==> src/rtl/iz_pkg.sv <==
// rtl/iz_pkg.sv - shared constants and FSM state type for the neuron parameter loader
package iz_pkg;

    typedef enum logic [2:0] {
        ST_IDLE   = 3'd0,
        ST_RECV   = 3'd1,
        ST_CSUM   = 3'd2,
        ST_COMMIT = 3'd3,
        ST_ERR    = 3'd4
    } iz_state_t;

    localparam logic [7:0]  SYNC_BYTE        = 8'hA5;
    localparam int          FRAME_DATA_BYTES = 8;

    localparam logic [15:0] IZ_DEF_A = 16'h0001;
    localparam logic [15:0] IZ_DEF_B = 16'h000D;
    localparam logic [15:0] IZ_DEF_C = 16'hEFC0;
    localparam logic [15:0] IZ_DEF_D = 16'h0200;

endpackage

==> src/rtl/iz_param_loader.sv <==
// rtl/iz_param_loader.sv - framed byte loader committing XOR-checked neuron parameters
module iz_param_loader
    import iz_pkg::*;
#(
    parameter int          TIMEOUT_CYCLES = 1024,
    parameter logic [15:0] DEF_A          = IZ_DEF_A,
    parameter logic [15:0] DEF_B          = IZ_DEF_B,
    parameter logic [15:0] DEF_C          = IZ_DEF_C,
    parameter logic [15:0] DEF_D          = IZ_DEF_D
) (
    input  logic        clk,
    input  logic        reset,
    input  logic [7:0]  in_data,
    input  logic        in_valid,
    output logic        in_ready,
    output logic [15:0] param_a,
    output logic [15:0] param_b,
    output logic [15:0] param_c,
    output logic [15:0] param_d,
    output logic        params_ready,
    output logic        load_done,
    output logic        load_error
);

    localparam int            TW      = $clog2(TIMEOUT_CYCLES) + 1;
    localparam logic [TW-1:0] TO_LAST = TW'(TIMEOUT_CYCLES - 1);
    localparam logic [2:0]    LAST_IX = 3'(FRAME_DATA_BYTES - 1);

    iz_state_t       state_q, state_d;
    logic [2:0]      cnt_q, cnt_d;
    logic [7:0]      xor_q, xor_d;
    logic [TW-1:0]   to_q, to_d;
    logic [7:0][7:0] shadow_q, shadow_d;
    logic [15:0]     param_a_q, param_a_d, param_b_q, param_b_d;
    logic [15:0]     param_c_q, param_c_d, param_d_q, param_d_d;
    logic            params_ready_q, params_ready_d;
    logic            have_set_q, have_set_d;
    logic            in_ready_q, in_ready_d;
    logic            load_done_q, load_done_d;
    logic            load_error_q, load_error_d;
    logic            accept;

    assign accept = in_valid && in_ready_q;

    always_comb begin
        state_d        = state_q;
        cnt_d          = cnt_q;
        xor_d          = xor_q;
        to_d           = to_q;
        shadow_d       = shadow_q;
        param_a_d      = param_a_q;
        param_b_d      = param_b_q;
        param_c_d      = param_c_q;
        param_d_d      = param_d_q;
        params_ready_d = params_ready_q;
        have_set_d     = have_set_q;

        case (state_q)
            ST_IDLE: begin
                if (accept && in_data == SYNC_BYTE) begin
                    state_d        = ST_RECV;
                    cnt_d          = 3'd0;
                    xor_d          = 8'h00;
                    to_d           = '0;
                    params_ready_d = 1'b0;
                end
            end
            ST_RECV, ST_CSUM: begin
                // An accepted byte always wins over a timeout in the same cycle.
                if (accept) begin
                    to_d = '0;
                    if (state_q == ST_RECV) begin
                        shadow_d[cnt_q] = in_data;
                        xor_d           = xor_q ^ in_data;
                        cnt_d           = cnt_q + 3'd1;
                        if (cnt_q == LAST_IX) state_d = ST_CSUM;
                    end else if (in_data == xor_q) begin
                        state_d        = ST_COMMIT;
                        param_a_d      = {shadow_q[0], shadow_q[1]};
                        param_b_d      = {shadow_q[2], shadow_q[3]};
                        param_c_d      = {shadow_q[4], shadow_q[5]};
                        param_d_d      = {shadow_q[6], shadow_q[7]};
                        params_ready_d = 1'b1;
                        have_set_d     = 1'b1;
                    end else begin
                        state_d = ST_ERR;
                    end
                end else if (to_q == TO_LAST) begin
                    state_d = ST_ERR;
                end else if (to_q != '1) begin
                    to_d = to_q + 1'b1;
                end
            end
            ST_COMMIT: state_d = ST_IDLE;
            ST_ERR: begin
                state_d        = ST_IDLE;
                params_ready_d = have_set_q;
            end
            default: state_d = ST_IDLE;
        endcase

        in_ready_d   = (state_d == ST_IDLE) || (state_d == ST_RECV) || (state_d == ST_CSUM);
        load_done_d  = (state_d == ST_COMMIT);
        load_error_d = (state_d == ST_ERR);
    end

    always_ff @(posedge clk) begin
        if (reset) begin
            state_q        <= ST_IDLE;
            cnt_q          <= 3'd0;
            xor_q          <= 8'h00;
            to_q           <= '0;
            shadow_q       <= '0;
            param_a_q      <= DEF_A;
            param_b_q      <= DEF_B;
            param_c_q      <= DEF_C;
            param_d_q      <= DEF_D;
            params_ready_q <= 1'b0;
            have_set_q     <= 1'b0;
            in_ready_q     <= 1'b1;
            load_done_q    <= 1'b0;
            load_error_q   <= 1'b0;
        end else begin
            state_q        <= state_d;
            cnt_q          <= cnt_d;
            xor_q          <= xor_d;
            to_q           <= to_d;
            shadow_q       <= shadow_d;
            param_a_q      <= param_a_d;
            param_b_q      <= param_b_d;
            param_c_q      <= param_c_d;
            param_d_q      <= param_d_d;
            params_ready_q <= params_ready_d;
            have_set_q     <= have_set_d;
            in_ready_q     <= in_ready_d;
            load_done_q    <= load_done_d;
            load_error_q   <= load_error_d;
        end
    end

    assign in_ready     = in_ready_q;
    assign param_a      = param_a_q;
    assign param_b      = param_b_q;
    assign param_c      = param_c_q;
    assign param_d      = param_d_q;
    assign params_ready = params_ready_q;
    assign load_done    = load_done_q;
    assign load_error   = load_error_q;

endmodule

==> config.mk <==
export PLATFORM = asap7
export DESIGN_NAME = iz_param_loader
export DESIGN_NICKNAME = d
export VERILOG_FILES = /design/src/rtl/iz_pkg.sv /design/src/rtl/iz_param_loader.sv
export SDC_FILE = /design/constraint.sdc
export NUM_CORES = 1
export LEC_CHECK = 0
export BUFFER_PORTS_ARGS = -buffer_cell BUFx2_ASAP7_75t_R
export CORE_MARGIN = 1.2
export CORE_UTILIZATION = 37
export CORNER = BC
export CTS_CLUSTER_SIZE = 10
export DETAILED_ROUTE_END_ITERATION = 6
export GPL_ROUTABILITY_DRIVEN = 0
export PLACE_DENSITY = 0.52
export SYNTH_ARGS = -nofsm -noshare
export SYNTH_HDL_FRONTEND = slang
export SYNTH_SLANG_ARGS = --single-unit
==> constraint.sdc <==
# times in ps, capacitances in fF
create_clock -name clk -period 210 [get_ports clk]
set_input_delay 21 -clock clk [delete_from_list [all_inputs] [get_ports clk]]
set_output_delay 21 -clock clk [all_outputs]
set_load 1 [all_outputs]
==> metrics.txt, run 1 <==
status=finished clean; nets@finish=roughly 850; Initial DRT Pass Iterations=6; CTS tree=built; Cells after Synth=roughly 750; crit path kind=register to register; most frequent cells in the layout=DFFHQNx1 (157), NAND2x1 (147), OA211x2 (119); Top FF cell, synth=DFFHQNx1; cells on worst reg2reg path=6; setup ws final=roughly 3.1 ps; RR Endpoint=param_c[4]; Layout area overhead=15.3%; Mapped Avg Cell Area=roughly 0.14 um2; DR vias/cell=roughly 7; H-tree depth=4; Hold Path Cell Cnt=3; Clock Tree Buf Depth=2; 1st-iter DRT viols=approximately 210; R2R Setup Slk=3 ps; Max-slew headroom=between 70 and 80%; number of port buffers=78; CTS buffer count=17; Residual DRC=0; dpl cell area=~110 um2; GRT Util Overall=between 6 and 7%; Die X=19.0 um; sequential element share of the synthesized area=44.9%; Sink Count=about 160; largest net degree at the start of global routing=52; Pleak=roughly 85 nW; WL final=between 2 and 2.5 mm; Skew-Pair Late Insertion Delay=approximately 63 ps; register clock-pin slew on the reported worst setup and hold paths=between 10 and 15 ps; Critical Path Start Type=register; syn nets=approximately 760; most common cell after layout, fill and taps aside=DFFHQNx1; Setup Skew=approximately 3.8 ps; worst vdd ir=about 9.6 mV; Async SR Flop Fraction=0%; Routed Antenna Nets=0; Synthesis Warnings=1; clock period minus worst slack=slightly above 200 ps; Worst setup EP type=register; Max Clk Rate=4.83 GHz; final instance area=approximately 120 um2; post-detailed-placement half-perimeter wirelength=1.41 mm; Ant. Diodes=0; Root Buffer=BUFx4; Worst Path Required=approximately 270 ps; Fin. Hold Viols=0; critical path arrival=266 ps; die area=approximately 360 um2; global-route wire length before repair=around 3.2 mm; reg2reg start=xor_q[5]; Via Count=approximately 6800; M2 WL=roughly 850 um; fin crit share=98.5%; worst slew pin tran=between 70 and 80 ps; Synth Cell Area=between 100 and 150 um2; Cell variety after synth=35; number of synthesized register bits=157; Pwr Total=2.43 mW; vias in the first global route=6238; Max Cap Viol=0; M3 Wirelength=just over 1 mm; final setup vio count=0; DR WL M4=approximately 110 um; number of placement rows=60; share of layout cells above drive strength 1=between 30% and 40%; Pwr Density=20600 mW/mm2; WHS Endpoint=shadow_q[61]; Hold Path Origin=in_data[5]; max-slew violations=0; io pins=79; die height=around 19 um; hold crit path type=primary input to register; RSZ-0062 raised after global routing=no; Core Area=268 um2; GRT overflow=0; Starting Density=a little under two fifths; worst-path fanout max=34; wire per inst=between 2 and 2.5 um; pre-CTS WS=-4.51 ps
[cells in the mapped netlist (2+ instances only)]
| cell type | number | area (um2) |
|---|---|---|
| NAND2x1 | 148 | 12.9 |
| OR2x2 | 5 | 0.437 |
| OA211x2 | 119 | 13.9 |
| NOR2x1 | 7 | 0.612 |
| OR4x1 | 10 | 1.02 |
| AND4x1 | 10 | 1.02 |
| BUFx2 | 33 | 2.41 |
| INVx1 | 99 | 4.33 |
| AO32x1 | 10 | 1.17 |
| OR3x1 | 8 | 0.700 |
| AO21x1 | 20 | 1.75 |
| AND3x1 | 18 | 1.57 |
| BUFx6f | 9 | 1.31 |
| NAND3x1 | 2 | 0.321 |
| AND5x1 | 4 | 0.467 |
| AO221x1 | 2 | 0.292 |
| OA21x2 | 7 | 0.714 |
| AOI21x1 | 6 | 0.700 |
| XOR2x1 | 4 | 0.700 |
| BUFx3 | 14 | 1.22 |
| AO211x2 | 8 | 1.87 |
| OAI21x1 | 4 | 0.467 |
| OR5x1 | 6 | 0.700 |
| DFFHQNx1 | 157 | 45.8 |
| AO31x2 | 5 | 1.17 |
| AND2x2 | 17 | 1.49 |
| XOR2x2 | 5 | 0.802 |
| BUFx12f | 4 | 1.05 |
[cell type report]
class                      count  area (um2)
fill                        1276         150
clock buffer                  24        5.18
timing repair buffer         131        11.7
inverter                     100        4.40
tap                          120        3.50
sequential                   157        45.8
clock inverter                 8        1.36
multi-input combinational    430        45.8
[per-stage QoR]
step	hold slack [ps]	std cells	setup TNS, ps	utilization, %
6_report	2.66	970	0	44.0
5_1_grt	0.445	970	0	44.0
3_5_place_dp	37.2	930	-61.8	41.2
3_3_place_gp	36.9	930	-4.46	41.2
2_1_floorplan	35.1	748	0	-
4_1_cts	0.0371	965	0	43.8
[worst max-delay path by stage]
stage / start / endpoint / slack [ps] / cells past startpoint
2_1_floorplan: cnt_q[1] / shadow_q[62] / 4 / 7
3_3_place_gp: xor_q[7] / param_a[5] / -1 / 6
3_5_place_dp: xor_q[7] / param_a[4] / -5 / 6
4_1_cts: xor_q[7] / param_d[8] / 0.9 / 6
5_1_grt: state_q[0] / to_q[6] / 0.3 / 6
6_report: xor_q[5] / param_c[4] / 3 / 6
[cells by family after synthesis]
| family | after synthesis | synth area share [%] |
|---|---|---|
| compound gates | 184 | 22.1 |
| buf+inv | 161 | 10.3 |
| flops | 157 | 44.9 |
| xor+xnor | 9 | 1.47 |
| simple gates | 237 | 21.3 |
[where the power goes]
part	internal (mW)	switching, mW
Clock	0.729	0.504
Sequential	1.13	0.0000952
Combinational	0.0252	0.0453
Total	1.88	0.549
[worst max-delay path, stage by stage, from the launching register on]
cell and delay (ps):
DFFHQNx1 47, XOR2x1 21, AND4x1 27, AND5x2 34
BUFx24 25, NAND2x1 9, OA211x2 27
[state kept, by name, indices dropped and copies added (netlist names)]
signal / flops
load_done: 1
state_q: 3
to_q: 11
param_b: 16
shadow_q: 64
cnt_q: 3
in_ready: 1
param_c: 16
params_ready: 1
param_a: 16
have_set_q: 1
param_d: 16
xor_q: 8
[per-layer routing]
layer	track usage, %	vias to the layer above	share of wire, %
M7	0	-	0
M6	0	0	0
M5	1.95	0	2.6
M4	1.62	62	5.6
M3	14.0	292	50
M2	15.4	3692	42
M1	-	2713	-
[what timing repair did]
action	CTS	global route
endpoints found under the hold margin	12	1
hold buffers	3	1
gates resized for setup	0	2
setup buffers	0	4
setup endpoints to repair	0	42
No activity file was read; power rests on OpenSTA's default activity.
==> inputs of run 2 (changes only) <==
CTS_BUF_LIST = BUFx8_ASAP7_75t_R BUFx16f_ASAP7_75t_R   (was unset)
==> run 2 against run 1 <==
  * Flip-flop and latch count is the same
  * Highest routed layer unchanged
  * Register-to-register slack lost 4 ps
  * Final cell count shrank 0.10%
  * The run now ends with setup timing unresolved
  * Sequential share of layout area shrank 0.59 points
  * Worst setup slack lost 3.6 ps
==> metrics.txt, run 2 (same netlist as run 1, synthesis figures left out) <==
status=finished with violations; failing checks=setup timing; Skew-Pair Late Insertion Delay=~60 ps; Worst setup EP type=register; Fin. Hold Viols=0; most common cell after layout, fill and taps aside=DFFHQNx1; Ant. Diodes=0; WHS Endpoint=shadow_q[34]; Via Count=a little under 7000; WL final=just over 2 mm; share of layout cells above drive strength 1=between 30% and 40%; Max Cap Viol=0; RR Endpoint=param_b[5]; most frequent cells in the layout=DFFHQNx1 (157), NAND2x1 (148), OA211x2 (119); Hold Path Origin=in_data[2]; M2 WL=between 800 and 900 um; Layout fillers=1263; crit path kind=register to register; Multi-input gate area=45.8 um2; CTS buffer count=17; Hold Path Cell Cnt=3; DR vias/cell=between 7 and 8; Clock Tree Buf Depth=2; number of placement rows=60; Worst Path Required=~260 ps; global-route wire length before repair=about 3.2 mm; Max Clk Rate=~4.8 GHz; Initial DRT Pass Iterations=4; nets@finish=between 800 and 900; post-detailed-placement half-perimeter wirelength=approximately 1.4 mm; hold crit path type=primary input to register; number of port buffers=between 70 and 80; die height=19.0 um; wire per inst=around 2.1 um; critical path arrival=265 ps; pre-CTS WS=-4.51 ps; Core Area=approximately 270 um2; worst-path fanout max=22; Pleak=86.9 nW; Setup Skew=4.39 ps; max layer used=M5; Max-slew headroom=between 70% and 80%; vias in the first global route=approximately 6200; Sink Count=~160; M3 Wirelength=approximately 1.0 mm; io pins=79; Critical Path Start Type=register; FF/Latch Area=about 46 um2; dpl cell area=roughly 110 um2; worst slew pin tran=approximately 77 ps; number of flip-flops under the largest register name=64; Reg with most FFs=shadow_q; die area=about 360 um2; H-tree depth=4; fin crit share=100%; largest net degree at the start of global routing=52; Pwr Density=roughly 22000 mW/mm2; 1st-iter DRT viols=between 200 and 250; final setup vio count=4; cells on worst reg2reg path=6; Root Buffer=BUFx8; Starting Density=roughly two fifths; reg2reg start=state_q[2]; Layout area overhead=17.1%; register clock-pin slew on the reported worst setup and hold paths=around 12 ps; Residual DRC=0; CTS tree=built; setup ws final=-0.519 ps; Die X=19.0 um; final instance area=around 120 um2; max-slew violations=0; GRT Util Overall=under 10%; DR WL M4=107 um; Routed Antenna Nets=0; R2R Setup Slk=-0.5 ps; worst vdd ir=9.60 mV; Pwr Total=about 2.6 mW; clock period minus worst slack=about 210 ps; RSZ-0062 raised after global routing=yes; GRT overflow=0
run 2: cell types whose count changed in the layout (fill, tap and decap cells not counted), sizes merged:
cell,delta
BUF,-4
INV,+3
run 2: area by class of cell:
cell class / instances / area share [%]
flip-flops and latches: 157 / 38.3
multi-input cells: 430 / 38.3
repair buffers: 130 / 10.2
clock buffers: 21 / 5.27
inverters: 100 / 3.68
well taps: 120 / 2.93
clock inverters: 11 / 1.28
run 2: worst max path at each step:
stage               cells past startpoint            to  startpoint  slack, ps
detailed placement                      6    param_a[4]    xor_q[7]         -5
global route                            6   param_c[12]    xor_q[5]         -4
CTS                                     6    param_d[8]    xor_q[7]          3
floorplan                               7  shadow_q[62]    cnt_q[1]          4
global placement                        6    param_a[5]    xor_q[7]         -1
finish                                  6    param_b[5]  state_q[2]       -0.5
run 2: power by group:
part	internal, mW	switching, mW	total (mW)
Clock	0.891	0.558	1.45
Sequential	1.13	0.0000968	1.13
Combinational	0.0242	0.0456	0.0699
run 2: metrics by stage:
step                      instances  hold slack, ps  TNS (ps)  util [%]
after floorplan                 748            35.1         0         -
after global placement          930            36.9     -4.46      41.2
after detailed placement        930            37.2     -61.8      41.2
after CTS                       962           0.452         0      44.2
after global routing            969            1.16     -23.7      44.6
final                           969            4.26     -1.02      44.6
run 2: per-layer routing:
layer	up-vias	global-route usage, %
M1	2709	-
M2	3736	15.5
M3	289	14.0
M4	59	1.65
M5	0	1.85
M6	0	0
M7	-	0
run 2: repair_timing:
action | 4_1_cts | 5_1_grt
hold buffers | 0 | 1
gates cloned | 0 | 3
setup endpoints to repair | 2 | 39
endpoints found under the hold margin | 0 | 1
setup buffers | 0 | 3
pin swaps | 0 | 3
resized for setup | 1 | 3
run 2: critical path, stage by stage (launching register included):
cell,delay [ps]
DFFHQNx1,46
BUFx6f,20
AND3x1,23
AND5x2,42
BUFx10,26
NAND2x1,8
OA211x2,27
==> inputs of run 3 (changes only) <==
clock period = 271 ps   (was 210 ps; I/O delays follow)
==> run 3 against run 2 <==
  * The flow now finishes without violations
  * Via count is 2.3% lower
  * Clock-buffer cell count stayed put
  * Total power is 22% lower
  * Critical endpoint is now shadow_q[14]
  * Combinational power is 30% lower
  * Die area stayed put
==> metrics.txt, run 3 (same netlist as run 1, synthesis figures left out) <==
WP buf/inv=0; Final Non-Filler Cells=approximately 940; crit path kind=register to register; clock period minus worst slack=around 230 ps; crit path cell chain=NAND2x2, OR4x1, OR3x1, NAND2x1, OA211x2; Fin. Hold Viols=0; GRT overflow=0; worst slew pin tran=110 ps; Worst Path Required=~320 ps; number of port buffers=78; fin crit share=a little under 90%; DR WL M4=136 um; Worst path slowest cell=DFFHQNx1; CTS tree=built; Max Cap Viol=0; final setup vio count=0; M2 WL=~830 um; Initial DRT Pass Iterations=4; Routed Antenna Nets=0; Clock Tree Buf Depth=2; Die X=19.0 um; Skew-Pair Late Insertion Delay=a little under 60 ps; Sink Count=157; die area=roughly 360 um2; worst stage delay on the critical path=66 ps; placed insts=slightly above 900; WHS=approximately 6.8 ps; most common cell after layout, fill and taps aside=DFFHQNx1; Hold Buf Count CTS=0; DR vias/cell=~7; Worst Setup SP=state_q[2]; Max-slew headroom=65.7%; GRT Util Overall=under 10%; share of layout cells above drive strength 1=approximately 37%; reg2reg start=state_q[2]; Residual DRC=0; register clock-pin slew on the reported worst setup and hold paths=10 ps; post-detailed-placement half-perimeter wirelength=around 1.3 mm; Reg with most FFs=shadow_q; Starting Density=approximately two fifths; 1st-iter DRT viols=between 200 and 250; max-slew violations=0; H-tree depth=4; largest net degree at the start of global routing=79; Setup TNS=0 ps; Hold Path Origin=in_data[4]; Max Clk Rate=4.26 GHz; Via Count=approximately 6600; CTS buffer count=17; most frequent cells in the layout=DFFHQNx1 (157), NAND2x1 (148), OA211x2 (119); hold crit path type=primary input to register; io pins=slightly below 80; Ant. Diodes=0; wire per inst=about 2.1 um; critical path arrival=282 ps; Post CTS Setup Buffer Count=0; worst-path fanout max=16; Critical Path Start Type=register; M3 Wirelength=about 970 um; Pleak=~80 nW; Layout area overhead=12.7%; worst vdd ir=10.7 mV; Pwr Density=roughly 18000 mW/mm2; number of placement rows=60; nets@finish=between 800 and 900; global-route wire length before repair=around 3.2 mm; Core Area=approximately 270 um2; Setup Skew=about 5.9 ps; die height=19.0 um; WL final=2.00 mm; Largest delay share family, worst path=simple AND/OR/NAND/NOR gates; RSZ-0062 raised after global routing=no; number of flip-flops under the largest register name=between 60 and 70; post-layout util=between 40% and 50%; Root Buffer=BUFx8; status=finished clean; # resized after CTS=0; Worst setup EP type=register; vias in the first global route=~6000
[run 3: cell types whose count changed in the layout (fill, tap and decap cells not counted), moves of 2 or more]
| cell | before | now |
|---|---|---|
| BUFx10 | 2 | 0 |
| BUFx3 | 29 | 19 |
| BUFx8 | 4 | 2 |
| BUFx6f | 16 | 2 |
[run 3: report_power, final]
group          total [mW]  leakage [nW]  switching (mW)  internal [mW]
registers           0.876          25.3       0.0000908          0.876
logic              0.0492          47.1          0.0341         0.0151
clock network        1.14          7.34           0.432          0.705
total                2.06          79.7           0.466           1.60
[run 3: path summary, 6_finish.rpt]
path / to / slack (ps) / depth (start not counted)
setup / recovery: shadow_q[14] / 36 / 5
hold / removal: shadow_q[60] / 7 / 2
setup reg to reg: shadow_q[14] / 36 / 5
hold reg to reg: have_set_q / 37 / 1
[run 3: routing by layer]
layer / GRT usage, % / part of all wire (%)
M4: 1.90 / 6.8
M2: 15.5 / 42
M3: 13.5 / 49
M7: 0 / 0
M6: 0 / 0
M5: 1.85 / 2.9
[run 3: layout make-up]
class	instances	area [um2]
flip-flops and latches	157	45.8
well taps	120	3.50
repair buffers	99	7.64
inverters	100	4.40
clock buffers	21	6.44
multi-input cells	430	45.8
clock inverters	11	1.49
fillers	1320	153
[run 3: metrics by stage]
step                      total power, mW  setup WS [ps]  cell area (um2)
final                                2.06           36.1              115
after global routing                 2.10           31.9              115
after CTS                            2.07           39.9              115
after detailed placement            0.952           37.0              107
after global placement              0.952           40.9              107
after floorplan                     0.939           65.1              102
